<file path="src/rtl/arb_pkg.sv">
`default_nettype none
// +----------------------------------------------------------------------+
// | Package : arb_pkg                                                    |
// | Shared constants, FSM state type and index helper for the            |
// | request-latching round-robin arbiter feeding the 8-to-3 encoder.     |
// | Revision: 1.0                                                        |
// +----------------------------------------------------------------------+
package arb_pkg;

   // Request width; fixed to match the downstream encoder input count.
   localparam int N_REQ = 8;
   // Encoder-facing index width (log2 of N_REQ).
   localparam int ENC_W = 3;

   typedef enum logic [0:0] {
      IDLE  = 1'b0,
      GRANT = 1'b1
   } state_e;

   // Convert a one-hot vector to its bit index; an all-zero vector gives 0.
   function automatic logic [ENC_W-1:0] onehot_to_idx(input logic [N_REQ-1:0] oh);
      logic [ENC_W-1:0] idx;
      idx = '0;
      for (int i = 0; i < N_REQ; i++) begin
         if (oh[i]) begin
            idx = idx | ENC_W'(i);
         end
      end
      return idx;
   endfunction

endpackage
`default_nettype wire

</file>
<file path="src/rtl/req_latch_rr_arbiter_if.sv">
`default_nettype none
// +----------------------------------------------------------------------+
// | Interface : req_latch_rr_arbiter_if                                  |
// | Request / acknowledge / grant bundle between the requesters, the     |
// | arbiter (slave) and the consumer side (master).                      |
// | Revision: 1.0                                                        |
// +----------------------------------------------------------------------+
interface req_latch_rr_arbiter_if;
   import arb_pkg::*;

   logic [N_REQ-1:0] req;
   logic             ack;
   logic             ovf_clr;
   logic [N_REQ-1:0] grant;
   logic             grant_valid;
   logic [N_REQ-1:0] pending;
   logic             ovf;

   modport master (
      output req, ack, ovf_clr,
      input  grant, grant_valid, pending, ovf
   );

   modport slave (
      input  req, ack, ovf_clr,
      output grant, grant_valid, pending, ovf
   );

endinterface
`default_nettype wire

</file>
<file path="src/rtl/req_latch_rr_arbiter_rr_pick.sv">
`default_nettype none
// +----------------------------------------------------------------------+
// | Module : rr_pick                                                     |
// | Combinational round-robin selector: first set bit of pending_i,      |
// | searching upward from ptr_i with wrap, returned as one-hot.          |
// | Revision: 1.0                                                        |
// +----------------------------------------------------------------------+
module rr_pick
   import arb_pkg::*;
(
   input  logic [N_REQ-1:0] pending_i,
   input  logic [ENC_W-1:0] ptr_i,
   output logic [N_REQ-1:0] onehot_o
);

   logic             found;
   logic [ENC_W-1:0] idx;

   // Walk ptr, ptr+1, ... (3-bit add wraps 7 -> 0) and keep the first hit only.
   always_comb begin
      onehot_o = '0;
      found    = 1'b0;
      idx      = '0;
      for (int i = 0; i < N_REQ; i++) begin
         idx = ptr_i + ENC_W'(i);
         if (!found && pending_i[idx]) begin
            onehot_o[idx] = 1'b1;
            found         = 1'b1;
         end
      end
   end

endmodule
`default_nettype wire

</file>
<file path="src/rtl/req_latch_rr_arbiter.sv">
`default_nettype none
// +----------------------------------------------------------------------+
// | Module : req_latch_rr_arbiter                                        |
// | Latches rising request edges into sticky pending bits and hands out  |
// | one held, one-hot grant at a time in round-robin order.              |
// | Revision: 1.0                                                        |
// +----------------------------------------------------------------------+
module req_latch_rr_arbiter
   import arb_pkg::*;
#(
   parameter int SYNC_STAGES = 2   // 0 (bypass) or 2
)
(
   input  logic                   clk,
   input  logic                   rst,
   req_latch_rr_arbiter_if.slave  arb_io
);

   logic [N_REQ-1:0] req_s;
   logic [N_REQ-1:0] req_q;
   logic [N_REQ-1:0] req_edge;
   logic [N_REQ-1:0] clr_mask;
   logic [N_REQ-1:0] picked;
   logic             accept;
   logic             ovf_set;

   state_e           state_q, state_d;
   logic [N_REQ-1:0] grant_q, grant_d;
   logic             grant_valid_q, grant_valid_d;
   logic [ENC_W-1:0] ptr_q, ptr_d;
   logic [N_REQ-1:0] pending_q, pending_d;
   logic             ovf_q, ovf_d;

   generate
      if (SYNC_STAGES == 0) begin : g_sync_bypass
         assign req_s = arb_io.req;
      end else begin : g_sync_2ff
         logic [N_REQ-1:0] meta_q;
         logic [N_REQ-1:0] sync_q;
         // Two-flop synchroniser on the asynchronous request lines.
         always_ff @(posedge clk or posedge rst) begin
            if (rst) begin
               meta_q <= '0;
               sync_q <= '0;
            end else begin
               meta_q <= arb_io.req;
               sync_q <= meta_q;
            end
         end
         assign req_s = sync_q;
      end
   endgenerate

   rr_pick u_rr_pick (
      .pending_i (pending_q),
      .ptr_i     (ptr_q),
      .onehot_o  (picked)
   );

   // Only a rising edge is a new request; a held-high line adds nothing.
   assign req_edge = req_s & ~req_q;
   assign accept   = (state_q == GRANT) && arb_io.ack;
   assign clr_mask = accept ? grant_q : '0;

   // A fresh edge on the bit being retired this cycle simply re-arms it.
   assign ovf_set   = |(req_edge & pending_q & ~clr_mask);
   assign pending_d = (pending_q & ~clr_mask) | req_edge;
   assign ovf_d     = ovf_set ? 1'b1 : (arb_io.ovf_clr ? 1'b0 : ovf_q);

   // State register plus all datapath flops; reset drops everything at once.
   always_ff @(posedge clk or posedge rst) begin
      if (rst) begin
         state_q       <= IDLE;
         grant_q       <= '0;
         grant_valid_q <= 1'b0;
         ptr_q         <= '0;
         pending_q     <= '0;
         ovf_q         <= 1'b0;
         req_q         <= '0;
      end else begin
         state_q       <= state_d;
         grant_q       <= grant_d;
         grant_valid_q <= grant_valid_d;
         ptr_q         <= ptr_d;
         pending_q     <= pending_d;
         ovf_q         <= ovf_d;
         req_q         <= req_s;
      end
   end

   // Next-state: leave IDLE on any pending bit, leave GRANT on ack.
   always_comb begin
      state_d = state_q;
      case (state_q)
         IDLE:    if (|pending_q) state_d = GRANT;
         GRANT:   if (arb_io.ack) state_d = IDLE;
         default: state_d = IDLE;
      endcase
   end

   // Grant/pointer updates: load a pick from IDLE, retire and advance on ack.
   always_comb begin
      grant_d       = grant_q;
      grant_valid_d = grant_valid_q;
      ptr_d         = ptr_q;
      if ((state_q == IDLE) && (|pending_q)) begin
         grant_d       = picked;
         grant_valid_d = 1'b1;
      end else if (accept) begin
         grant_d       = '0;
         grant_valid_d = 1'b0;
         ptr_d         = onehot_to_idx(grant_q) + ENC_W'(1);
      end
   end

   assign arb_io.grant       = grant_q;
   assign arb_io.grant_valid = grant_valid_q;
   assign arb_io.pending     = pending_q;
   assign arb_io.ovf         = ovf_q;

endmodule
`default_nettype wire

</file>
<file path="src/flat_wrapper.sv">
// flat-port wrapper written by rule: the top's interface ports become plain ports
module req_latch_rr_arbiter_flat import arb_pkg::*;
#(
   parameter int SYNC_STAGES = 2                     
)
  (clk, rst, arb_io_req, arb_io_ack, arb_io_ovf_clr, arb_io_grant, arb_io_grant_valid, arb_io_pending, arb_io_ovf);
  req_latch_rr_arbiter_if arb_io_i ();
  input  logic clk;
  input  logic rst;
  input wire logic [$bits(arb_io_i.req)-1:0] arb_io_req;
  input wire logic [$bits(arb_io_i.ack)-1:0] arb_io_ack;
  input wire logic [$bits(arb_io_i.ovf_clr)-1:0] arb_io_ovf_clr;
  output wire logic [$bits(arb_io_i.grant)-1:0] arb_io_grant;
  output wire logic [$bits(arb_io_i.grant_valid)-1:0] arb_io_grant_valid;
  output wire logic [$bits(arb_io_i.pending)-1:0] arb_io_pending;
  output wire logic [$bits(arb_io_i.ovf)-1:0] arb_io_ovf;
  assign arb_io_i.req = arb_io_req;
  assign arb_io_i.ack = arb_io_ack;
  assign arb_io_i.ovf_clr = arb_io_ovf_clr;
  assign arb_io_grant = arb_io_i.grant;
  assign arb_io_grant_valid = arb_io_i.grant_valid;
  assign arb_io_pending = arb_io_i.pending;
  assign arb_io_ovf = arb_io_i.ovf;
  req_latch_rr_arbiter #(.SYNC_STAGES(SYNC_STAGES)) u_core (.clk(clk), .rst(rst), .arb_io(arb_io_i));
endmodule
</file>
<file path="config.mk">
export PLATFORM = ihp-sg13g2
export DESIGN_NAME = req_latch_rr_arbiter_flat
export DESIGN_NICKNAME = d
export VERILOG_FILES = /design/src/rtl/arb_pkg.sv /design/src/rtl/req_latch_rr_arbiter_if.sv /design/src/rtl/req_latch_rr_arbiter_rr_pick.sv /design/src/rtl/req_latch_rr_arbiter.sv /design/src/flat_wrapper.sv
export SDC_FILE = /design/constraint.sdc
export NUM_CORES = 1
export LEC_CHECK = 0
export BUFFER_PORTS_ARGS = -buffer_cell sg13g2_buf_2
export CORE_UTILIZATION = 59
export CTS_CLUSTER_SIZE = 5
export DETAILED_ROUTE_END_ITERATION = 16
export PLACE_DENSITY_LB_ADDON = 0.25
export SLEW_MARGIN = 0
export SYNTH_ARGS = -nofsm -noshare
export SYNTH_HDL_FRONTEND = slang
export SYNTH_SLANG_ARGS = --single-unit
</file>
<file path="constraint.sdc">
create_clock -name clk -period 2 [get_ports clk]
set_input_delay 0 -clock clk [delete_from_list [all_inputs] [get_ports clk]]
set_output_delay 0 -clock clk [all_outputs]
set_load 0.05 [all_outputs]
</file>
[Yosys cells after proc, flatten, opt, wreduce, memory -nomap -nowiden]
Cells that the tools add are included.
Storage, ports and cells
  input port bits: 12
  output and inout bits: 18
  logic and storage cells: 146
  register bits after elaboration: 46
Operators by class
  order comparisons: 16
  mux-type cells: 68
  bitwise gates (word level): 16
  reduce and logical (&&, ||, !) cells: 29
  add/sub/neg operators: 8
Operators by type and width (count)
  8-bit 2-to-1 mux: 11
  8-bit bitwise OR: 8
  8-bit AND: 4
  3-bit by 4-bit less-than comparator with 1-bit output, second input constant: 8
  1-bit 2-to-1 mux: 30
  1-bit binary-select mux with 3-bit select: 8
  1-bit demux with 3-bit select: 8
  3-bit by 1-bit >= comparator with 1-bit output, second input constant: 8
  3-bit 2-to-1 mux: 8
  1-bit logical AND: 17
  8-bit inverter: 2
  8-bit OR reduction: 2
  3-bit adder, second input constant: 4
  1-bit zero test: 7
  3-bit by 1-bit adder with 3-bit output, second input constant: 2
  3-bit by 2-bit adder with 3-bit output, second input constant: 2
  2-bit 2-to-1 mux: 2
  2-bit nonzero test: 2
  1-bit inverter: 2
  1-bit case mux with 2 select lines: 1
  2-bit AND reduction: 1

[Longest topological paths before layout]
Gate-level depths: netlist of run 1.
  depth after elaboration: 25
  mapped depth: 10

[Modules after synthesis]
Synthesis of run 1 repeated with hierarchy kept, for this count alone.
Unflattened totals
  cells, all modules: 362
  area, all modules: 5395.2 µm²
By module, submodules not included
  req_latch_rr_arbiter: area an instance 3195.1 µm², times used 1, cells an instance 147, seq. area each 2253.5 µm²
  rr_pick: area an instance 2200.1 µm², times used 1, cells an instance 215, seq. area each 0.0 µm²

[Worst setup path before layout of run 1]
No wires, ideal clock.
  path type: register to register
  start: reg u_core.pending_q[7] (netlist: u_core.arb_io.pending[7])
  end: reg u_core.grant_q[6] (netlist: u_core.arb_io.grant[6])
  slack: 0.514 ns
  stages on the path, launching flop included: 10
  data required time: 1.871 ns
  library setup time: 0.129 ns
  buffers on the path: 2
  clock period less this slack: 1.486 ns
  data arrival time: 1.357 ns
  cell sequence: dfrbpq_1 buf_2 mux4_1 mux2_2 or2_1 a21oi_2 buf_8 nand4_1 and3_1 a22oi_1
On the way
  longest elaborated chain between the ends: 25
  elaborated cells on any way between the ends: 56
  classes of those cells: mux: 32; bitwise: 7; reduce/logical: 17
RTL lines
  from (decl): line req_latch_rr_arbiter.sv:31  | logic [N_REQ-1:0] pending_q, pending_d;
  from (signal assigned): line req_latch_rr_arbiter.sv:85  | pending_q <= pending_d;
  1-bit binary-select mux with 3-bit select: line req_latch_rr_arbiter_rr_pick.sv:26  | if (!found && pending_i[idx]) begin
  1-bit 2-to-1 mux (implied by the code): line req_latch_rr_arbiter_rr_pick.sv:26
  1-bit 2-to-1 mux: line req_latch_rr_arbiter_rr_pick.sv:26
  1-bit zero test: line req_latch_rr_arbiter_rr_pick.sv:26
  1-bit logical AND: line req_latch_rr_arbiter_rr_pick.sv:26
  1-bit 2-to-1 mux: line req_latch_rr_arbiter_rr_pick.sv:26
  1-bit zero test: line req_latch_rr_arbiter_rr_pick.sv:26
  1-bit logical AND: line req_latch_rr_arbiter_rr_pick.sv:26
  (+9 left out)
  1-bit 2-to-1 mux: line req_latch_rr_arbiter_rr_pick.sv:26
  1-bit zero test: line req_latch_rr_arbiter_rr_pick.sv:26
  1-bit logical AND: line req_latch_rr_arbiter_rr_pick.sv:26
  1-bit 2-to-1 mux: line req_latch_rr_arbiter_rr_pick.sv:26
  1-bit zero test: line req_latch_rr_arbiter_rr_pick.sv:26
  1-bit logical AND: line req_latch_rr_arbiter_rr_pick.sv:26
  8-bit 2-to-1 mux: line req_latch_rr_arbiter_rr_pick.sv:26
  8-bit 2-to-1 mux: line req_latch_rr_arbiter.sv:106  | if ((state_q == IDLE) && (|pending_q)) begin
  to (signal assigned): line req_latch_rr_arbiter.sv:82  | grant_q <= grant_d;
  to (decl): line req_latch_rr_arbiter.sv:28  | logic [N_REQ-1:0] grant_q, grant_d;
Parallel ways exist; a longest one is shown, timed or not. The select of a mux whose other input is x is not followed.
A chain may end at the register's enable or synchronous reset.

[Worst setup path after layout of run 1]
  start: reg u_core.ptr_q[1]
  end: reg u_core.grant_q[5] (netlist: u_core.arb_io.grant[5])
On the way
  longest elaborated chain between the ends: 25
  elaborated cells on any way between the ends: 100
  classes of those cells: add/sub: 7; order compare: 16; mux: 48; bitwise: 7; reduce/logical: 22
RTL lines
  from (decl): line req_latch_rr_arbiter.sv:30  | logic [ENC_W-1:0] ptr_q, ptr_d;
  from (signal assigned): line req_latch_rr_arbiter.sv:84  | ptr_q <= ptr_d;
  parallel branches: the longest is 23 deep, another holds 3-bit by 4-bit less-than comparator with 1-bit output
  8-bit 2-to-1 mux *: line req_latch_rr_arbiter_rr_pick.sv:26
  8-bit 2-to-1 mux *: line req_latch_rr_arbiter.sv:106
Mark *: on every way between the ends. The select of a mux whose other input is x is not followed.

==> metrics.txt, run 1 <==
postcts setup bufs=0; drt drc=0; fraction of layout cells with a size suffix above 1=between 10% and 20%; CTS Sinks=between 40 and 50; most frequent cells after synthesis=dfrbpq_1, nand2_1, o21ai_1; DRT Pass-1 Iters=4; Most used DFF post-synth=dfrbpq_1; RSZ-0062 raised after global routing=false; Detailed Place HPWL=7720 um; slew margin rel.=82.6%; Clock Skews=0.00686 ns; n_taps=0; post-route ant nets=0; FF+latch area=~2300 um^2; Initial Util=~60%; Vias=about 2500; Ports=30; Req. time, crit path=around 2.1 ns; Cell Area, Synth=approximately 5000 um^2; GP Congestion=between 0.4 and 0.5; number of port buffers=29; core area=approximately 8300 um^2; Chip Height=127 um; drt wl/cell=around 27 um; Power Dens Cells=~580 nW/um^2; FP Rows=24; critical path endpoint category=flip-flop; Hold Crit Class=in -> async; sequential-to-total area share from yosys stat=roughly 45%; gr usage total=between 8 and 9%; critical path class=reg -> reg; syn avg cell area=approximately 16 um^2; die area=between 15000 and 20000 um^2; top-area cell type share of the netlist area=approximately 45%; first-pass GRT wire length=16200 um; Filler Cell Count=a little over 400; global route overflow=0; fin crit period=approximately 1.8 ns; die width=approximately 130 um; area grow syn2layout=10.5%; placed cells=~350; fin nets=382; max-fanout violation count=0; endpoints failing hold=0; WL Metal3=4180 um; Mapped Nets=317; Worst R2R Start=u_core.ptr_q[1]$_DFFE_PP0P_; DRT Metal2 WL=around 5000 um; Unique masters post-synth=34; largest net degree at the start of global routing=9; CTS buffer count=9; Worst-path clk slew=about 0.050 ns; Worst Max-Slew Pin Slew=0.437 ns; Worst VDD drop=4850 uV; Core Util, Final=66.8%; R2R setup slack=0.16 ns; CTS tree=built; DR WL Metal4=844 um; Mapped Cells=about 310; Longest Clk Path Bufs=2; DR top layer=Metal5; CTS H-tree depth=3; reg2reg path depth=9; Max Fclk=0.543 GHz; area leader, netlist=dfrbpq_1; Leakage=205 nW; CTS root buf=buf_4; Max-cap violations=0; Post-Route Setup TNS=0 ns; Post-Layout Cell Count=370; CP max FO=8; antenna violations before repair=0; DRT iter0 DRCs=about 280; Worst-Skew Late Latency=0.23 ns; Ys Warns=1; CP startpoint kind=flip-flop; post-synthesis register bit count=46; worst path arrival time=just under 2 ns; Crit Reg-Reg Endpoint=u_core.arb_io.grant[5]$_DFFE_PP0P_; final setup fails=0; vias in the first global route=about 2600; dominant cell by count in the synthesized netlist=dfrbpq_1; top cells by area, synth=dfrbpq_1, mux2_1, nand2_1; DR vias/cell=6.80; DRT Wirelength=9920 um; multi-input logic area=between 2000 and 2500 um^2; Final period util=between 90 and 100%; ANT cells=0; max-slew violation count=0; status=finished clean
area by class of cell:
| cell class | instances | share of cell area, % |
|---|---|---|
| clock inverters | 2 | 0.196 |
| multi-input cells | 221 | 43.0 |
| inverters | 16 | 1.57 |
| clock buffers | 9 | 2.35 |
| flip-flops and latches | 46 | 40.6 |
| repair buffers | 76 | 12.3 |
layer usage:
metal   vias up  GRT usage, %
Metal1     1253             -
Metal2     1128          23.5
Metal3      132          13.1
Metal4        4         0.475
Metal5        -             0
registers in the layout, summed over array words and instances, names as in the netlist:
signal                     cells
u_core.arb_io.grant            8
u_core.arb_io.grant_valid      1
u_core.arb_io.ovf              1
u_core.arb_io.pending          8
u_core.g_sync_2ff.meta_q       8
u_core.g_sync_2ff.sync_q       8
u_core.ptr_q                   3
u_core.req_q                   8
u_core.state_q                 1
logic make-up after synthesis:
kind of cell              after synthesis  synth area share (%)
xor gates and xnor gates                1                 0.289
and+or+nand+nor                       128                  22.5
muxes                                  22                  10.4
AOI/OAI and AO/OA                      70                  14.3
buffers and inverters                  38                  7.62
DFF                                    46                  44.9
report_power, final:
| part | switching, mW | internal, mW |
|---|---|---|
| Clock | 0.196 | 0.168 |
| Combinational | 0.799 | 0.566 |
| Sequential | 0.116 | 1.37 |
through the flow:
| stage | hold WS (ns) | setup slack (ns) | area [um^2] | power (mW) |
|---|---|---|---|---|
| after floorplan | 0.0322 | 0.514 | 5020 | 2.57 |
| after detailed placement | 0.0914 | 0.199 | 5280 | 2.82 |
| final | 0.0565 | 0.158 | 5550 | 3.21 |
| after global routing | 0.0590 | 0.0124 | 5550 | 3.38 |
| after CTS | 0.0521 | 0.184 | 5550 | 3.20 |
| after global placement | 0.0913 | 0.207 | 5280 | 2.81 |
worst max-delay path: stages, from the launching register on:
cell	delay [ns]
dfrbpq_1	0.31
buf_2	0.20
mux4_1	0.23
mux2_2	0.19
or2_1	0.12
a21oi_2	0.06
buf_1	0.18
and2_1	0.19
a221oi_1	0.12
a22oi_1	0.11
cell usage in the layout, fill, tap and decap left out, types with 7 or more instances in the layout:
cell / Yosys / layout
nand3_1: 15 / 15
mux2_1: 14 / 14
dfrbpq_1: 46 / 46
nand2_1: 34 / 34
a21oi_1: 18 / 18
o21ai_1: 25 / 25
nor4_1: 9 / 9
buf_2: 7 / 32
dlygate4sd3_1: 0 / 8
a22oi_1: 14 / 14
inv_1: 16 / 18
nand2b_1: 14 / 14
or2_1: 8 / 8
nor2b_1: 9 / 9
a21o_1: 7 / 7
nor2_1: 15 / 15
buf_1: 9 / 36
buf_4: 2 / 9
worst max path at each step:
stage	from	end	slack, ns	cells after the start
4_1_cts	u_core.ptr_q[1]$_DFFE_PP0P_	u_core.arb_io.grant[5]$_DFFE_PP0P_	0.18	9
2_1_floorplan	u_core.arb_io.pending[7]$_DFF_PP0_	u_core.arb_io.grant[6]$_DFFE_PP0P_	0.51	9
3_3_place_gp	u_core.ptr_q[1]$_DFFE_PP0P_	u_core.arb_io.grant[5]$_DFFE_PP0P_	0.21	9
6_report	u_core.ptr_q[1]$_DFFE_PP0P_	u_core.arb_io.grant[5]$_DFFE_PP0P_	0.16	9
5_1_grt	u_core.ptr_q[1]$_DFFE_PP0P_	u_core.arb_io.grant[5]$_DFFE_PP0P_	0.01	9
3_5_place_dp	u_core.ptr_q[1]$_DFFE_PP0P_	u_core.arb_io.grant[5]$_DFFE_PP0P_	0.20	9
repair_timing:
action | CTS | global route
gates resized for setup | 0 | 0
hold endpoints to repair | 8 | 0
hold buffers | 8 | 0
No activity file was read; power rests on OpenSTA's default activity.
==> run 2, diff against run 1 <==
--- a/config.mk
+++ b/config.mk
@@ -11,4 +11,5 @@
 export DETAILED_ROUTE_END_ITERATION = 16
 export PLACE_DENSITY_LB_ADDON = 0.25
+export REMOVE_ABC_BUFFERS = 1
 export SLEW_MARGIN = 0
 export SYNTH_ARGS = -nofsm -noshare
==> constraint.sdc (replaced) <==
create_clock -name clk -period 2 [get_ports clk]
set_input_delay 0.3 -clock clk [delete_from_list [all_inputs] [get_ports clk]]
set_output_delay 0.3 -clock clk [all_outputs]
set_load 0.05 [all_outputs]
==> run 2 against run 1 <==
  * Clock power shrank 3%
  * Die area unchanged
  * Cell count down 2.2%
  * Flip-flop and latch count did not move
  * Critical path depth decreased by 1
  * Via count rose by 0.24%
  * Clock-buffer cell count unchanged
  * Sequential power barely moved
  * Hold slack better by 0.11 ns
  * Setup slack improved by 0.11 ns
  * Register-to-register slack better by 0.11 ns
  * Critical path type unchanged
  * Highest routed layer unchanged
==> metrics.txt, run 2 (synthesized netlist as in run 1, its figures left out) <==
antenna violations before repair=0; post-route ant nets=0; n_taps=0; critical path class=reg -> reg; Filler Cell Count=roughly 450; Worst Max-Slew Pin Slew=roughly 0.47 ns; Chip Height=about 130 um; status=finished clean; drt wl/cell=27.8 um; Worst VDD drop=5470 uV; Detailed Place HPWL=approximately 8100 um; GP Congestion=between 0.4 and 0.5; fin crit period=~1.7 ns; Worst-Skew Late Latency=0.22 ns; Post-DP Area=around 5300 um^2; die width=127 um; final setup fails=0; Longest Clk Path Bufs=2; DRT Wirelength=just over 10000 um; max-slew violation count=0; DR vias/cell=between 6 and 7; CTS Sinks=between 40 and 50; Crit Reg-Reg Endpoint=u_core.arb_io.grant[1]$_DFFE_PP0P_; crit-path cells=buf_1, mux4_1, mux2_1, nand2b_1, o21ai_1, nand3_1, a21o_1, nand3_1; Hold Path End=u_core.g_sync_2ff.meta_q[5]$_DFF_PP0_; area grow syn2layout=7.84%; gr usage total=approximately 9.0%; first-pass GRT wire length=about 16000 um; commonest non-fill, non-tap cell in the layout=dfrbpq_1; CTS buffer count=9; Core Util, Final=~65%; CTS root buf=buf_4; slew margin rel.=about four fifths; die area=roughly 16000 um^2; PostCTS Resize Cnt=0; reg2reg path depth=8; Clock Skews=0.00388 ns; endpoints failing hold=0; Final period util=a little under 90%; R2R setup slack=0.27 ns; DRT Pass-1 Iters=4; Initial Util=around three fifths; CTS H-tree depth=3; CP max-delay cell=mux4_1; worst path arrival time=1.83 ns; Hold Crit Start=arb_io_req[5]; drt drc=0; RSZ-0062 raised after global routing=false; Critical Path Max Stage Delay=0.33 ns; vias in the first global route=2478; Req. time, crit path=approximately 2.1 ns; core area=slightly above 8000 um^2; Vias=approximately 2500; FP Rows=24; setup ws final=0.265 ns; Hold Crit Class=in -> reg; critical path endpoint category=flip-flop; most frequent CP cell=nand3_1; Max-cap violations=0; CP max FO=8; Post-Route Setup TNS=0 ns; Worst R2R Start=u_core.ptr_q[1]$_DFFE_PP0P_; ANT cells=0; commonest non-fill, non-tap cells in the layout=dfrbpq_1, buf_1, nand2_1, buf_2, o21ai_1; setup slack at placement=~0.33 ns; CP startpoint kind=flip-flop; CTS tree=built; Worst-path clk slew=approximately 0.040 ns; Tot Pwr=~3.2 mW; Post-CTS Hold Fix Bufs=0; cell area after layout=5420 um^2; postcts setup bufs=0; Leakage=~200 nW; fraction of layout cells with a size suffix above 1=12.4%; global route overflow=0; Ports=30; fin nets=between 300 and 400; max-fanout violation count=0; Power Dens Cells=591 nW/um^2; largest net degree at the start of global routing=9; DRT iter0 DRCs=between 200 and 250; number of port buffers=29; hold path depth=1; Max Fclk=between 0.5 and 0.6 GHz
## run 2: changes by cell type in the layout (fill, tap and decap cells not counted), sizes merged
cell / change
dlygate4sd3: -8
## run 2: per-layer routing
layer	share of wire (%)	global-route usage, %	vias up	wire [um]
Metal2	52	24.9	1108	5200
Metal4	10	0.920	6	1020
Metal5	0.21	0	-	21
Metal3	38	12.0	172	3820
Metal1	-	-	1237	-
## run 2: how the worst max path moves through the flow
stage,slack [ns],startpoint,to,cells past startpoint
after floorplan,0.21,u_core.ptr_q[1]$_DFFE_PP0P_,u_core.arb_io.grant[5]$_DFFE_PP0P_,7
after global placement,0.34,u_core.ptr_q[1]$_DFFE_PP0P_,u_core.arb_io.grant[1]$_DFFE_PP0P_,8
after detailed placement,0.33,u_core.ptr_q[1]$_DFFE_PP0P_,u_core.arb_io.grant[1]$_DFFE_PP0P_,8
after CTS,0.30,u_core.ptr_q[1]$_DFFE_PP0P_,u_core.arb_io.grant[1]$_DFFE_PP0P_,8
after global routing,0.17,u_core.ptr_q[1]$_DFFE_PP0P_,u_core.arb_io.grant[1]$_DFFE_PP0P_,8
final,0.27,u_core.ptr_q[1]$_DFFE_PP0P_,u_core.arb_io.grant[1]$_DFFE_PP0P_,8
## run 2: cell type report
| cell class | instances | area, um^2 | share of cell area, % |
|---|---|---|---|
| clock buffers | 9 | 131 | 2.41 |
| clock inverters | 2 | 10.9 | 0.201 |
| multi-input cells | 221 | 2390 | 44.1 |
| inverters | 16 | 87.1 | 1.61 |
| repair buffers | 68 | 548 | 10.1 |
| flip-flops and latches | 46 | 2250 | 41.6 |
## run 2: report_power, final
group	internal, mW	switching (mW)	total, mW
combinational	0.555	0.819	1.37
sequential	1.37	0.109	1.48
clock	0.168	0.184	0.352
## run 2: critical path, delay by kind of cell, from the launching register on
family	cells	cell delay, ns
muxes	2	0.56
and+or+nand+nor	3	0.33
DFF	1	0.29
AOI/OAI and AO/OA	2	0.25
buffers and inverters	1	0.19
## run 2: stage by stage
stage | instances | hold slack, ns
6_report | 362 | 0.162
5_1_grt | 362 | 0.130
4_1_cts | 362 | 0.150
3_5_place_dp | 351 | 0.188
3_3_place_gp | 351 | 0.185
2_1_floorplan | 283 | 0.184
